--- src/rtl/mem_arbiter.sv ---
// mem_arbiter: shares one physical-memory port between an I-cache and a D-cache.
// One transaction is granted at a time; the granted client's strobes, address
// and write data are steered to pmem, and pmem_resp is returned only to it.
// Optional feature macro: ARB_ROUND_ROBIN_EN -- when defined, a last_grant
// register alternates the grant when both clients are pending; otherwise the
// D-cache always wins.
module mem_arbiter #(
  parameter int ADDR_W = 16,
  parameter int LINE_W = 128
) (
  input  logic              clk,
  input  logic              reset,
  input  logic              icache_pmem_read,
  input  logic [ADDR_W-1:0] icache_pmem_address,
  output logic [LINE_W-1:0] icache_pmem_rdata,
  output logic              icache_pmem_resp,
  input  logic              dcache_pmem_read,
  input  logic              dcache_pmem_write,
  input  logic [ADDR_W-1:0] dcache_pmem_address,
  input  logic [LINE_W-1:0] dcache_pmem_wdata,
  output logic [LINE_W-1:0] dcache_pmem_rdata,
  output logic              dcache_pmem_resp,
  output logic              pmem_read,
  output logic              pmem_write,
  output logic [ADDR_W-1:0] pmem_address,
  output logic [LINE_W-1:0] pmem_wdata,
  input  logic [LINE_W-1:0] pmem_rdata,
  input  logic              pmem_resp
);

  // state   | meaning
  // IDLE    | no grant; strobes and responses low, arbitrating pending requests
  // SERVE_I | I-cache owns pmem until pmem_resp or it drops its request
  // SERVE_D | D-cache owns pmem until pmem_resp or it drops its request
  typedef enum logic [1:0] {IDLE, SERVE_I, SERVE_D} state_t;

  state_t state, state_nxt;
  logic   i_pending, d_pending, pick_d;

  assign i_pending = icache_pmem_read;
  assign d_pending = dcache_pmem_read | dcache_pmem_write;

  // Fill data is broadcast; only the resp strobe identifies the owner.
  assign icache_pmem_rdata = pmem_rdata;
  assign dcache_pmem_rdata = pmem_rdata;

`ifdef ARB_ROUND_ROBIN_EN
  logic last_grant_d;

  // Remember which client won the most recent grant (reset to I so D wins first).
  always_ff @(posedge clk) begin
    if (reset) begin
      last_grant_d <= 1'b0;
    end else if (state == IDLE && state_nxt == SERVE_D) begin
      last_grant_d <= 1'b1;
    end else if (state == IDLE && state_nxt == SERVE_I) begin
      last_grant_d <= 1'b0;
    end
  end

  assign pick_d = d_pending & (~i_pending | ~last_grant_d);
`else
  assign pick_d = d_pending;
`endif

  // State register; reset aborts any transaction in flight.
  always_ff @(posedge clk) begin
    if (reset) begin
      state <= IDLE;
    end else begin
      state <= state_nxt;
    end
  end

  // Next-state and pmem steering; resp is gated by the live request so a
  // withdrawn request never sees a late response.
  always_comb begin
    state_nxt        = state;
    pmem_read        = 1'b0;
    pmem_write       = 1'b0;
    pmem_address     = '0;
    pmem_wdata       = '0;
    icache_pmem_resp = 1'b0;
    dcache_pmem_resp = 1'b0;
    case (state)
      IDLE: begin
        if (pick_d) begin
          state_nxt = SERVE_D;
        end else if (i_pending) begin
          state_nxt = SERVE_I;
        end
      end
      SERVE_I: begin
        pmem_read        = icache_pmem_read;
        pmem_address     = icache_pmem_address;
        icache_pmem_resp = pmem_resp & i_pending;
        if (pmem_resp || !i_pending) begin
          state_nxt = IDLE;
        end
      end
      SERVE_D: begin
        pmem_read        = dcache_pmem_read;
        pmem_write       = dcache_pmem_write;
        pmem_address     = dcache_pmem_address;
        pmem_wdata       = dcache_pmem_wdata;
        dcache_pmem_resp = pmem_resp & d_pending;
        if (pmem_resp || !d_pending) begin
          state_nxt = IDLE;
        end
      end
      default: state_nxt = IDLE;
    endcase
  end

endmodule

--- config.mk ---
export PLATFORM = ihp-sg13g2
export DESIGN_NAME = mem_arbiter
export DESIGN_NICKNAME = d
export VERILOG_FILES = /design/src/rtl/mem_arbiter.sv
export SDC_FILE = /design/constraint.sdc
export NUM_CORES = 1
export LEC_CHECK = 0
export ABC_AREA = 1
export BUFFER_PORTS_ARGS = -buffer_cell sg13g2_buf_2
export CAP_MARGIN = 20
export CORE_AREA = 18 18 220 223
export DETAILED_ROUTE_END_ITERATION = 10
export DIE_AREA = 0 0 238 241
export PLACE_DENSITY = 0.5
export SETUP_SLACK_MARGIN = 0.2
export SLEW_MARGIN = 15
export SYNTH_ARGS = -nofsm -noshare
export SYNTH_HDL_FRONTEND = slang
export SYNTH_SLANG_ARGS = --single-unit
--- constraint.sdc ---
create_clock -name clk -period 2.4 [get_ports clk]
set_clock_uncertainty 0.1 [all_clocks]
set_input_delay 0.24 -clock clk [delete_from_list [all_inputs] [get_ports clk]]
set_output_delay 0.24 -clock clk [all_outputs]
set_load 0.02 [all_outputs]
After elaboration in Yosys (flattened, before gate mapping)
Index checks and enable logic that the tools add are counted.
{"block": "classes", "reduce_logical": 6, "n_eq_ne": 5, "muxes": 11, "bitwise": 3}
{"op": "$mux W128", "count": 1}
{"op": "$pmux W16 S2", "count": 1}
{"op": "$mux W2", "count": 4}
{"op": "$pmux W2 S3", "count": 1}
{"op": "$ne A2 B2 Y1 const B", "count": 2}
{"op": "$mux W1", "count": 3}
{"op": "$ne A3 B3 Y1 const B", "count": 1}
{"op": "$reduce_and A3 Y1", "count": 1}
{"op": "$and A1 B1 Y1", "count": 2}
{"op": "$eq A2 B1 Y1 const B", "count": 1}
{"op": "$eq A2 B2 Y1 const B", "count": 1}
{"op": "$logic_not A1 Y1", "count": 2}
{"op": "$logic_not A2 Y1", "count": 1}
{"op": "$logic_or A1 B1 Y1", "count": 2}
{"op": "$pmux W1 S2", "count": 1}
{"op": "$or A1 B1 Y1", "count": 1}
{"block": "word_totals", "out_inout_bits": 404, "ff_bits": 2, "in_bits": 294, "word_cells": 26}

Logic depth before layout (Yosys ltp)
Gate-level depths: netlist (run 1).
{"block": "depth", "depth_word": 5, "mapped_depth": 8, "ltp_nobuf": 8}

Worst setup path before layout (run 1)
No wires, ideal clock.
{"block": "synth_timing", "kind": "reg2out", "from": "register state[1]", "to": "output dcache_pmem_resp", "stages_incl_launch_ff": 6, "slack_ns": 1.315, "n_path_buf": 1, "arrival_time_ns": 0.745, "t_required_ns": 2.060, "cell_sequence": "dfrbpq_1 inv_2 nor2_2 inv_2 buf_2 nor3_1"}
{"block": "synth_between", "elab_chain_cells": 2}
{"element": "start, declared", "line_no": "37", "rtl": "state_t state, state_nxt;"}
{"element": "start signal, assigned", "line_no": "71", "rtl": "state <= state_nxt;"}
{"element": "$eq A2 B2 Y1", "line_no": "85", "rtl": "case (state)"}
{"element": "$mux W1", "line_no": "85"}
{"element": "end, declared", "line_no": "22", "rtl": "output logic dcache_pmem_resp,"}
Every way passes these cells.

Worst setup path after layout (run 1)
{"block": "layout_timing", "from": "register state[1]", "to": "output pmem_wdata[4]"}
{"block": "layout_between", "elab_chain_cells": 2}
{"element": "$eq A2 B2 Y1", "line_no": "85"}
{"element": "$mux W128", "line_no": "85"}
{"element": "end, declared", "line_no": "26", "rtl": "output logic [LINE_W-1:0] pmem_wdata,"}
Every way passes these cells.

==> metrics.txt, run 1 <==
status complete, no violations; post-layout util 0.122; Via density 4.89; Filler cells 3,117; compound-gate portion of the synthesized area 0.0420; largest family of logic cells by synthesized area buffers and inverters; Top reg by flops state; Die Area 57,400 µm²; final wirelength 20,000 µm; Worst Hold Class in -> reg; # DRC 0; Die H 241 µm; synthesized area 3880 µm²; Yosys cell types 19; Synth Register Bits 2; max-fanout violation count 0; drt wl/cell 36.5 µm; WP data required 2.06 ns; XOR/XNOR share of the synthesized area 0; Avg Cell Area, Syn 8.14 µm²; DRT iter0 DRCs 79; Initial Util 0.0962; max reg flops 2; tap cells 0; clock sinks 2; RSZ-0062 raised after global routing no; Die Wd 238 µm; H-tree depth 1; element type at the critical path start flip-flop; core region area 40,400 µm²; Diodes inserted 0; RePlAce Congestion 0.547; largest net degree at the start of global routing 9; Max Cap Violations 0; post-synthesis sequential area ratio 0.0252; Worst VDD drop 1.15 mV; largest registers state (2); Final HPWL DP 18,300 µm; CTS resizes 0; Fin. Hold Viols 0; setup violators final 0; clock buffer depth 2; mux cell area share after synthesis 0; Area Overhead vs Synth 27.2%; via count 2,673; initial antenna violation count 0; CTS tree built; simple-gate share of the synthesized area 0.373; CTS Buf Count 3; Metal2 WL 11,000 µm; cells after synthesis 477; routed wl Metal4 661 µm; vias in the first global route 2,948; CP Class reg -> out; Placed Area 4870 µm²; root buf cell buf_8; slew margin rel. 0.917; IO buf count 313; Worst-Margin Slew 0.208 ns; Syn. warnings 1; Post-Route Setup TNS 0 ns; antenna-violating nets left 0; # rows 53; drt pass-1 iters 4; Final Instance Area 4940 µm²; Max Freq 0.620 GHz; top sig layer Metal5; Nets 843; post-CTS setup repair buffer count 0; global-route wire length before repair 26,600 µm; WP data arrival 1.27 ns; Final Max Tran Viols 0; clock transition at the registers of the reported paths 0.02 ns; grt ovf 0; crit path max fanout 8; crit end category output port; Final period util 0.672; clock latency on the worst-skew pair 0.12 ns; CTS Hold Bufs 0; Final min period 1.61 ns; PD cells 141 nW/µm²; I/O Pins 698; post-route setup slack 0.787 ns; share of post-route cells with drive strength above 1 0.596; Metal3 WL post-DR 8210 µm; worst slack, placed 0.864 ns; Total GRT Usage 0.0419; Static Leak 2.24 µW
[where the power goes]
group / switching (µW) / internal, µW
logic: 290 / 241
clock network: 18.6 / 91.2
registers: 2.59 / 49.5
total: 311 / 382
[layout by cell type, fill, tap and decap left out, drive strengths merged]
cell type,count
tiehi,2
nand2,21
nor2b,128
inv,22
dfrbpq,2
nand2b,3
o21ai,16
a21oi,2
nor3,2
nand3,4
buf,341
nor2,4
[path summary, 6_finish.rpt]
| kind | from | endpoint | slack [ns] | cells after the start |
|---|---|---|---|---|
| min | reset | state[1] | 0.14 | 2 |
| max | state[1] | pmem_wdata[4] | 0.79 | 9 |
| max reg2reg | state[1] | state[1] | 1.45 | 8 |
| min reg2reg | state[1] | state[1] | 0.25 | 2 |
[cells in the mapped netlist (all sizes together)]
cell type    n  share of area
buf        272           0.53
nor2b      128           0.30
inv         22          0.032
nand2       21          0.041
o21ai       16          0.037
nand3        4         0.0093
nor2         4          0.010
nand2b       3         0.0084
a21oi        2         0.0047
dfrbpq       2          0.025
nor3         2         0.0047
tiehi        1         0.0019
[routing by layer]
metal | global-route usage | vias to the layer above
Metal4 | 0.00761 | 4
Metal3 | 0.0668 | 113
Metal1 | - | 1304
Metal2 | 0.0974 | 1252
Metal5 | 0 | -
[cell type report]
cell class / instances / area (µm²) / share of cell area
clock buffer: 3 / 70.8 / 0.0143
inverter: 22 / 123 / 0.0250
multi-input combinational: 180 / 1610 / 0.326
sequential: 2 / 98.0 / 0.0198
tie: 2 / 14.5 / 0.00294
timing repair buffer: 338 / 3020 / 0.612
[critical path, cell delays in order (launching register included)]
cell,delay [ns]
dfrbpq_1,0.22
inv_2,0.06
nor2_2,0.07
inv_2,0.07
buf_2,0.13
buf_2,0.13
buf_1,0.13
buf_1,0.15
nor2b_1,0.08
buf_2,0.11
[logic make-up after synthesis]
kind of cell,count (synthesis)
AOI/OAI and AO/OA,18
buffers and inverters,294
DFF,2
other,1
and+or+nand+nor,162
[metrics by stage]
stage	cells	power, µW	hold slack (ns)
after CTS	547	709	0.138
after global routing	547	748	0.147
after global placement	544	595	0.245
after floorplan	478	547	0.193
after detailed placement	544	596	0.248
final	547	696	0.143
(Power assumes the default switching activity.)
==> run 2, diff against run 1 <==
--- a/config.mk
+++ b/config.mk
@@ -5,13 +5,13 @@
 export SDC_FILE = /design/constraint.sdc
 export NUM_CORES = 1
 export LEC_CHECK = 0
-export ABC_AREA = 1
+export ABC_AREA = 0
 export BUFFER_PORTS_ARGS = -buffer_cell sg13g2_buf_2
 export CAP_MARGIN = 20
-export CORE_AREA = 18 18 220 223
+export CORE_AREA = 18 18 222 225
 export DETAILED_ROUTE_END_ITERATION = 10
-export DIE_AREA = 0 0 238 241
-export PLACE_DENSITY = 0.5
+export DIE_AREA = 0 0 240 243
+export PLACE_DENSITY = 0.48
 export SETUP_SLACK_MARGIN = 0.2
 export SLEW_MARGIN = 15
 export SYNTH_ARGS = -nofsm -noshare
==> constraint.sdc (replaced) <==
create_clock -name clk -period 1.62 [get_ports clk]
set_clock_uncertainty 0.1 [all_clocks]
set_input_delay 0.162 -clock clk [delete_from_list [all_inputs] [get_ports clk]]
set_output_delay 0.162 -clock clk [all_outputs]
set_load 0.02 [all_outputs]
==> metrics.txt, run 2 <==
Critical Path Max Stage Delay 0.21 ns (was 0.22 ns); Synth Register Bits 2 (unchanged); Initial Util 0.0893 (was 0.0962); antenna-violating nets left 0 (unchanged); largest net degree at the start of global routing 9 (unchanged); commonest non-fill, non-tap cell in the layout buf_2 (unchanged); RePlAce Congestion 0.642 (was 0.547); mux cell area share after synthesis 0.00489 (was 0); IO buf count 313 (unchanged); crit-path cells nor2b_2, buf_8, buf_1, buf_2, and2_1, buf_2 (was inv_2, nor2_2, inv_2, buf_2, buf_2, buf_1, buf_1, nor2b_1, buf_2); PD cells 179 nW/µm² (was 141 nW/µm²); clock sinks 2 (unchanged); Avg Cell Area, Syn 8.23 µm² (was 8.14 µm²); slew margin rel. 0.934 (was 0.917); CP max stage cell dfrbpq_1 (unchanged); Synth area leader buf_1 (unchanged); top sig layer Metal5 (unchanged); Post-synth top flop dfrbpq_1 (unchanged); tap cells 0 (unchanged); R2R Path Start state[0] (was state[1]); Diodes inserted 0 (unchanged); RSZ-0062 raised after global routing no (unchanged); cells after synthesis 451 (was 477); drt wl/cell 55.4 µm (was 36.5 µm); share of post-route cells with drive strength above 1 0.632 (was 0.596); Via density 5.42 (was 4.89); CP Class reg -> out (unchanged); Commonest cells post-synth buf_1, and2_1, inv_1 (was buf_1, nor2b_1, inv_1); # rows 54 (was 53); Worst Setup SP state[1] (unchanged); WP data required 1.36 ns (was 2.06 ns); clock buffer depth 2 (unchanged); Filler cells 3,237 (was 3,117); Static Leak 2.31 µW (was 2.24 µW); Final Instance Area 4870 µm² (was 4940 µm²); crit path max fanout 8 (unchanged); Metal3 WL post-DR 14,400 µm (was 8210 µm); CTS Buf Count 3 (unchanged); Final period util 0.819; Total GRT Usage 0.0611 (was 0.0419); root buf cell buf_8 (unchanged); post-synthesis sequential area ratio 0.0264 (was 0.0252); initial antenna violation count 0 (unchanged); flop-to-flop setup slack 0.88 ns (was 1.45 ns); Yosys cell types 18 (was 19); Worst VDD drop 1.40 mV (was 1.15 mV); core region area 41,500 µm² (was 40,400 µm²); final wirelength 29,100 µm (was 20,000 µm); drt pass-1 iters 4 (unchanged); Post-Route Setup TNS 0 ns (unchanged); WP data arrival 1.07 ns (was 1.27 ns); most common cell in the netlist buf_1 (unchanged); max-fanout violation count 0 (unchanged); most frequent cells in the layout buf_2, and2_1, inv_1, a22oi_1, buf_1 (was buf_2, nor2b_1, buf_1, inv_1, nand2_1); Max Cap Violations 0 (unchanged); Die Wd 240 µm (was 238 µm); Worst Hold Class in -> reg (unchanged); Final Max Tran Viols 0 (unchanged); Nets 821 (was 843); crit end category output port (unchanged); Worst-Margin Slew 0.167 ns (was 0.208 ns); largest registers state (2) (unchanged); setup violators final 0 (unchanged); DRT iter0 DRCs 150 (was 79); Max Freq 0.753 GHz; # DRC 0 (unchanged); via count 2,846 (was 2,673); Area Overhead vs Synth 31.1% (was 27.2%); compound-gate portion of the synthesized area 0.0522 (was 0.0420); Die Area 58,300 µm² (was 57,400 µm²); Fin. Hold Viols 0 (unchanged); H-tree depth 1 (unchanged); status complete, no violations (unchanged); Top reg by flops state (unchanged); Metal2 WL 14,100 µm (was 11,000 µm); R2R depth 2 (was 8); clock transition at the registers of the reported paths 0.02 ns (about the same); Syn. warnings 1 (unchanged); element type at the critical path start flip-flop (unchanged); global-route wire length before repair 35,200 µm (was 26,600 µm); Final HPWL DP 27,400 µm (was 18,300 µm); Final min period 1.33 ns; Worst setup endpoint pmem_wdata[76] (was pmem_wdata[4]); simple-gate share of the synthesized area 0.339 (was 0.373); capturing point of the worst reg2reg path state[0] (was state[1]); vias in the first global route 3,020 (was 2,948); grt ovf 0 (unchanged); Placed Area 4760 µm² (was 4870 µm²); Yosys top cell area share 0.503 (was 0.478); Die H 243 µm (was 241 µm); largest cells by area after synthesis buf_1, and2_1, a22oi_1, buf_2, dfrbpq_1 (was buf_1, nor2b_1, o21ai_1, nand2_1, inv_1); routed wl Metal4 520 µm (was 661 µm); clock latency on the worst-skew pair 0.12 ns (about the same); XOR/XNOR share of the synthesized area 0 (unchanged); max reg flops 2 (unchanged); CTS tree built (unchanged); synthesized area 3710 µm² (was 3880 µm²); largest family of logic cells by synthesized area buffers and inverters (unchanged); I/O Pins 698 (unchanged); CP most frequent cell buf_2 (unchanged)
[run 2: timing repair]
item	CTS	global route
setup buffers	0	0
hold buffers	0	0
resized for setup	1	13
pin swaps	0	0
cloned	0	0
setup endpoints to repair	1	68
[run 2: layer usage]
layer,vias up,track usage
Metal5,-,0
Metal1,1252,-
Metal3,79,0.110
Metal2,1513,0.134
Metal4,2,0.00305
[run 2: how the worst min path moves through the flow]
stage / cells past startpoint / slack (ns) / end / start
after floorplan: 1 / 0.12 / state[0] / reset
after global placement: 2 / 0.20 / state[0] / reset
after detailed placement: 2 / 0.20 / state[0] / reset
after CTS: 2 / 0.08 / state[0] / reset
after global routing: 2 / 0.09 / state[0] / reset
final: 2 / 0.08 / state[0] / reset
[run 2: layout make-up]
class,count,area (µm²),share of cell area
repair buffers,343,3110,0.640
multi-input cells,157,1470,0.302
flip-flops and latches,2,98.0,0.0201
inverters,18,98.0,0.0201
clock buffers,3,70.8,0.0145
tie cells,2,14.5,0.00298
[run 2: cell families (layout without fill, tap and decap cells)]
group                  Yosys count  after routing
muxes                            1              1
DFF                              2              2
AOI/OAI and AO/OA               18             18
and+or+nand+nor                138            138
buffers and inverters          291            364
other                            1              2
[run 2: metrics by stage]
step / hold WS (ns) / setup WS (ns) / utilization / std cells / power (µW)
global placement: 0.199 / 0.370 / 0.115 / 522 / 701
finish: 0.0803 / 0.293 / 0.117 / 525 / 871
CTS: 0.0794 / 0.223 / 0.116 / 525 / 868
floorplan: 0.122 / 0.647 / - / 452 / 675
detailed placement: 0.200 / 0.328 / 0.115 / 522 / 701
global route: 0.0903 / 0.203 / 0.117 / 525 / 923
[run 2: critical path: cells and delay by family, from the launching register on]
| family | cells | cell delay (ns) |
|---|---|---|
| DFF | 1 | 0.21 |
| buffers and inverters | 4 | 0.48 |
| and+or+nand+nor | 2 | 0.27 |
[run 2: report_power, final]
part	total (µW)	switching [µW]	internal, µW
combinational	632	333	300
clock	167	29.3	135
sequential	72.0	2.07	69.9
total	871	364	505
==> run 3, diff against run 2 <==
==> constraint.sdc (replaced) <==
create_clock -name clk -period 1.25 [get_ports clk]
set_clock_uncertainty 0.1 [all_clocks]
set_input_delay 0.125 -clock clk [delete_from_list [all_inputs] [get_ports clk]]
set_output_delay 0.125 -clock clk [all_outputs]
set_load 0.02 [all_outputs]
==> metrics.txt, run 3 (synthesized netlist as in run 2, its figures left out) <==
slew margin rel. 0.934 (about the same); most frequent cells in the layout buf_2, buf_8, and2_1, and2_2, inv_1 (was buf_2, and2_1, inv_1, a22oi_1, buf_1); crit end category output port (unchanged); Metal3 Track Usage GR 0.112 (was 0.110); Die Area 58,300 µm² (unchanged); Worst Setup SP state[1] (unchanged); Sw Ratio 0.334 (was 0.418); clock buffer depth 2 (unchanged); max reg flops 2 (unchanged); Clock Power Share 0.128 (was 0.191); clock transition at the registers of the reported paths 0.02 ns (about the same); hold_sp reset (unchanged); Metal2 usage 0.145 (was 0.134); initial antenna violation count 0 (unchanged); # DRC 0 (unchanged); Initial Util 0.0893 (unchanged); internal power 1110 µW (was 505 µW); CTS Buf Count 3 (unchanged); worst hold endpoint state[0] (unchanged); Die H 243 µm (unchanged); Final Max Tran Viols 0 (unchanged); Final Instance Area 7490 µm² (was 4870 µm²); H-tree depth 1 (unchanged); crit path max fanout 8 (unchanged); clock sinks 2 (unchanged); Hold Path Cell Cnt 2 (unchanged); CP max stage cell dfrbpq_1 (unchanged); Final period util 0.941; Max Freq 0.850 GHz; Diodes inserted 0 (unchanged); Fin. Hold Viols 0 (unchanged); RePlAce Congestion 0.621 (was 0.642); Hold WS 0.0529 ns (was 0.0803 ns); Max Cap Violations 0 (unchanged); flop-to-flop setup slack 0.48 ns (was 0.88 ns); crit-path cells nor2b_2, buf_8, buf_16, buf_16, and2_1, buf_8 (was nor2b_2, buf_8, buf_1, buf_2, and2_1, buf_2); final wirelength 30,400 µm (was 29,100 µm); Placed Area 4830 µm² (was 4760 µm²); R2R depth 2 (unchanged); I/O Pins 698 (unchanged); fin cells 537 (was 525); status complete, no violations (unchanged); Nets 833 (was 821); Combinational Power Share 0.816 (was 0.726); antenna-violating nets left 0 (unchanged); Filler cells 3,008 (was 3,237); drt pass-1 iters 4 (unchanged); drt wl/cell 56.6 µm (was 55.4 µm); largest registers state (2) (unchanged); global-route wire length before repair 36,800 µm (was 35,200 µm); core region area 41,500 µm² (unchanged); Worst Hold Class in -> reg (unchanged); R2R Path Start state[0] (unchanged); Worst-Margin Slew 0.165 ns (was 0.167 ns); Post-Route Setup TNS 0 ns (unchanged); sw power 559 µW (was 364 µW); number of placed instances, taps included 526 (was 522); CTS Hold Bufs 0 (unchanged); grt ovf 0 (unchanged); max-fanout violation count 0 (unchanged); commonest non-fill, non-tap cell in the layout buf_2 (unchanged); share of post-route cells with drive strength above 1 0.709 (was 0.632); Die Wd 240 µm (unchanged); vias in the first global route 3,126 (was 3,020); Critical Path Max Stage Delay 0.18 ns (was 0.21 ns); PD cells 224 nW/µm² (was 179 nW/µm²); Tot Pwr 1680 µW (was 871 µW); WP data required 1.02 ns (was 1.36 ns); Top reg by flops state (unchanged); gr busiest metal Metal2 (unchanged); WP data arrival 0.95 ns (was 1.07 ns); IO buf count 313 (unchanged); capturing point of the worst reg2reg path state[0] (unchanged); RSZ-0062 raised after global routing yes (was no); Final min period 1.18 ns; largest net degree at the start of global routing 9 (unchanged); element type at the critical path start flip-flop (unchanged); CP Class reg -> out (unchanged); Flop pwr share 0.055 (was 0.083); setup violators final 0 (unchanged); CTS tree built (unchanged); Total GRT Usage 0.0639 (was 0.0611); Worst VDD drop 4.59 mV (was 1.40 mV); Static Leak 2.25 µW (was 2.31 µW); tap cells 0 (unchanged); # rows 54 (unchanged); grt Metal4 use 0.00213 (was 0.00305); Final HPWL DP 27,400 µm (about the same); clock latency on the worst-skew pair 0.12 ns (about the same); via count 2,882 (was 2,846); root buf cell buf_8 (unchanged); Via density 5.37 (was 5.42); DRT iter0 DRCs 131 (was 150); Area Overhead vs Synth 102% (was 31.1%)
[run 3: cell types whose count changed in the layout (fill, tap and decap cells not counted), moves of 7 or more]
cell	previous run	this run
buf_4	3	10
buf_8	4	140
buf_16	0	12
and2_1	129	102
buf_1	16	7
buf_2	323	189
and2_2	0	27
[run 3: final cells by class]
cell class | instances | area (µm²) | share of cell area
clock buffers | 3 | 70.8 | 0.00945
inverters | 18 | 98.0 | 0.0131
multi-input cells | 157 | 1520 | 0.203
flip-flops and latches | 2 | 99.8 | 0.0133
tie cells | 2 | 14.5 | 0.00194
repair buffers | 355 | 5690 | 0.759
[run 3: how the worst max path moves through the flow]
stage	endpoint	slack [ns]	depth (start not counted)
finish	pmem_wdata[35]	0.07	6
global route	pmem_wdata[30]	0.02	6
CTS	pmem_wdata[30]	0.09	6
detailed placement	pmem_address[8]	0.11	5
global placement	pmem_wdata[62]	0.12	6
floorplan	pmem_wdata[10]	0.31	4
[run 3: routing by layer]
layer   vias to the layer above  wire [µm]
Metal1                     1281          -
Metal2                     1520      15300
Metal3                       79      14600
Metal4                        2        496
Metal5                        -          6
[run 3: what timing repair did]
action                                 in CTS  in global routing
setup endpoints to repair                 145                146
gates resized for setup                   155                 81
pin swaps                                  85                 33
setup buffers                               3                  5
endpoints found under the hold margin       0                  0
[run 3: power groups by stage]
stage	Clock, µW	Sequential (µW)	Combinational [µW]
finish	215	92.3	1370
global route	222	92.6	1440
CTS	215	92.2	1180
detailed placement	0	92.3	829
global placement	0	92.2	830
floorplan	0	93.2	781
[run 3: per-stage QoR]
step	util	setup WS [ns]
finish	0.180	0.0740
global placement	0.116	0.123
global route	0.180	0.0230
floorplan	-	0.314
CTS	0.161	0.0871
detailed placement	0.116	0.106
[run 3: critical path, delay by kind of cell (launching register included)]
kind,cells,cell delay (ns)
flip-flops,1,0.18
AND/OR/NAND/NOR,2,0.27
buffers and inverters,4,0.38
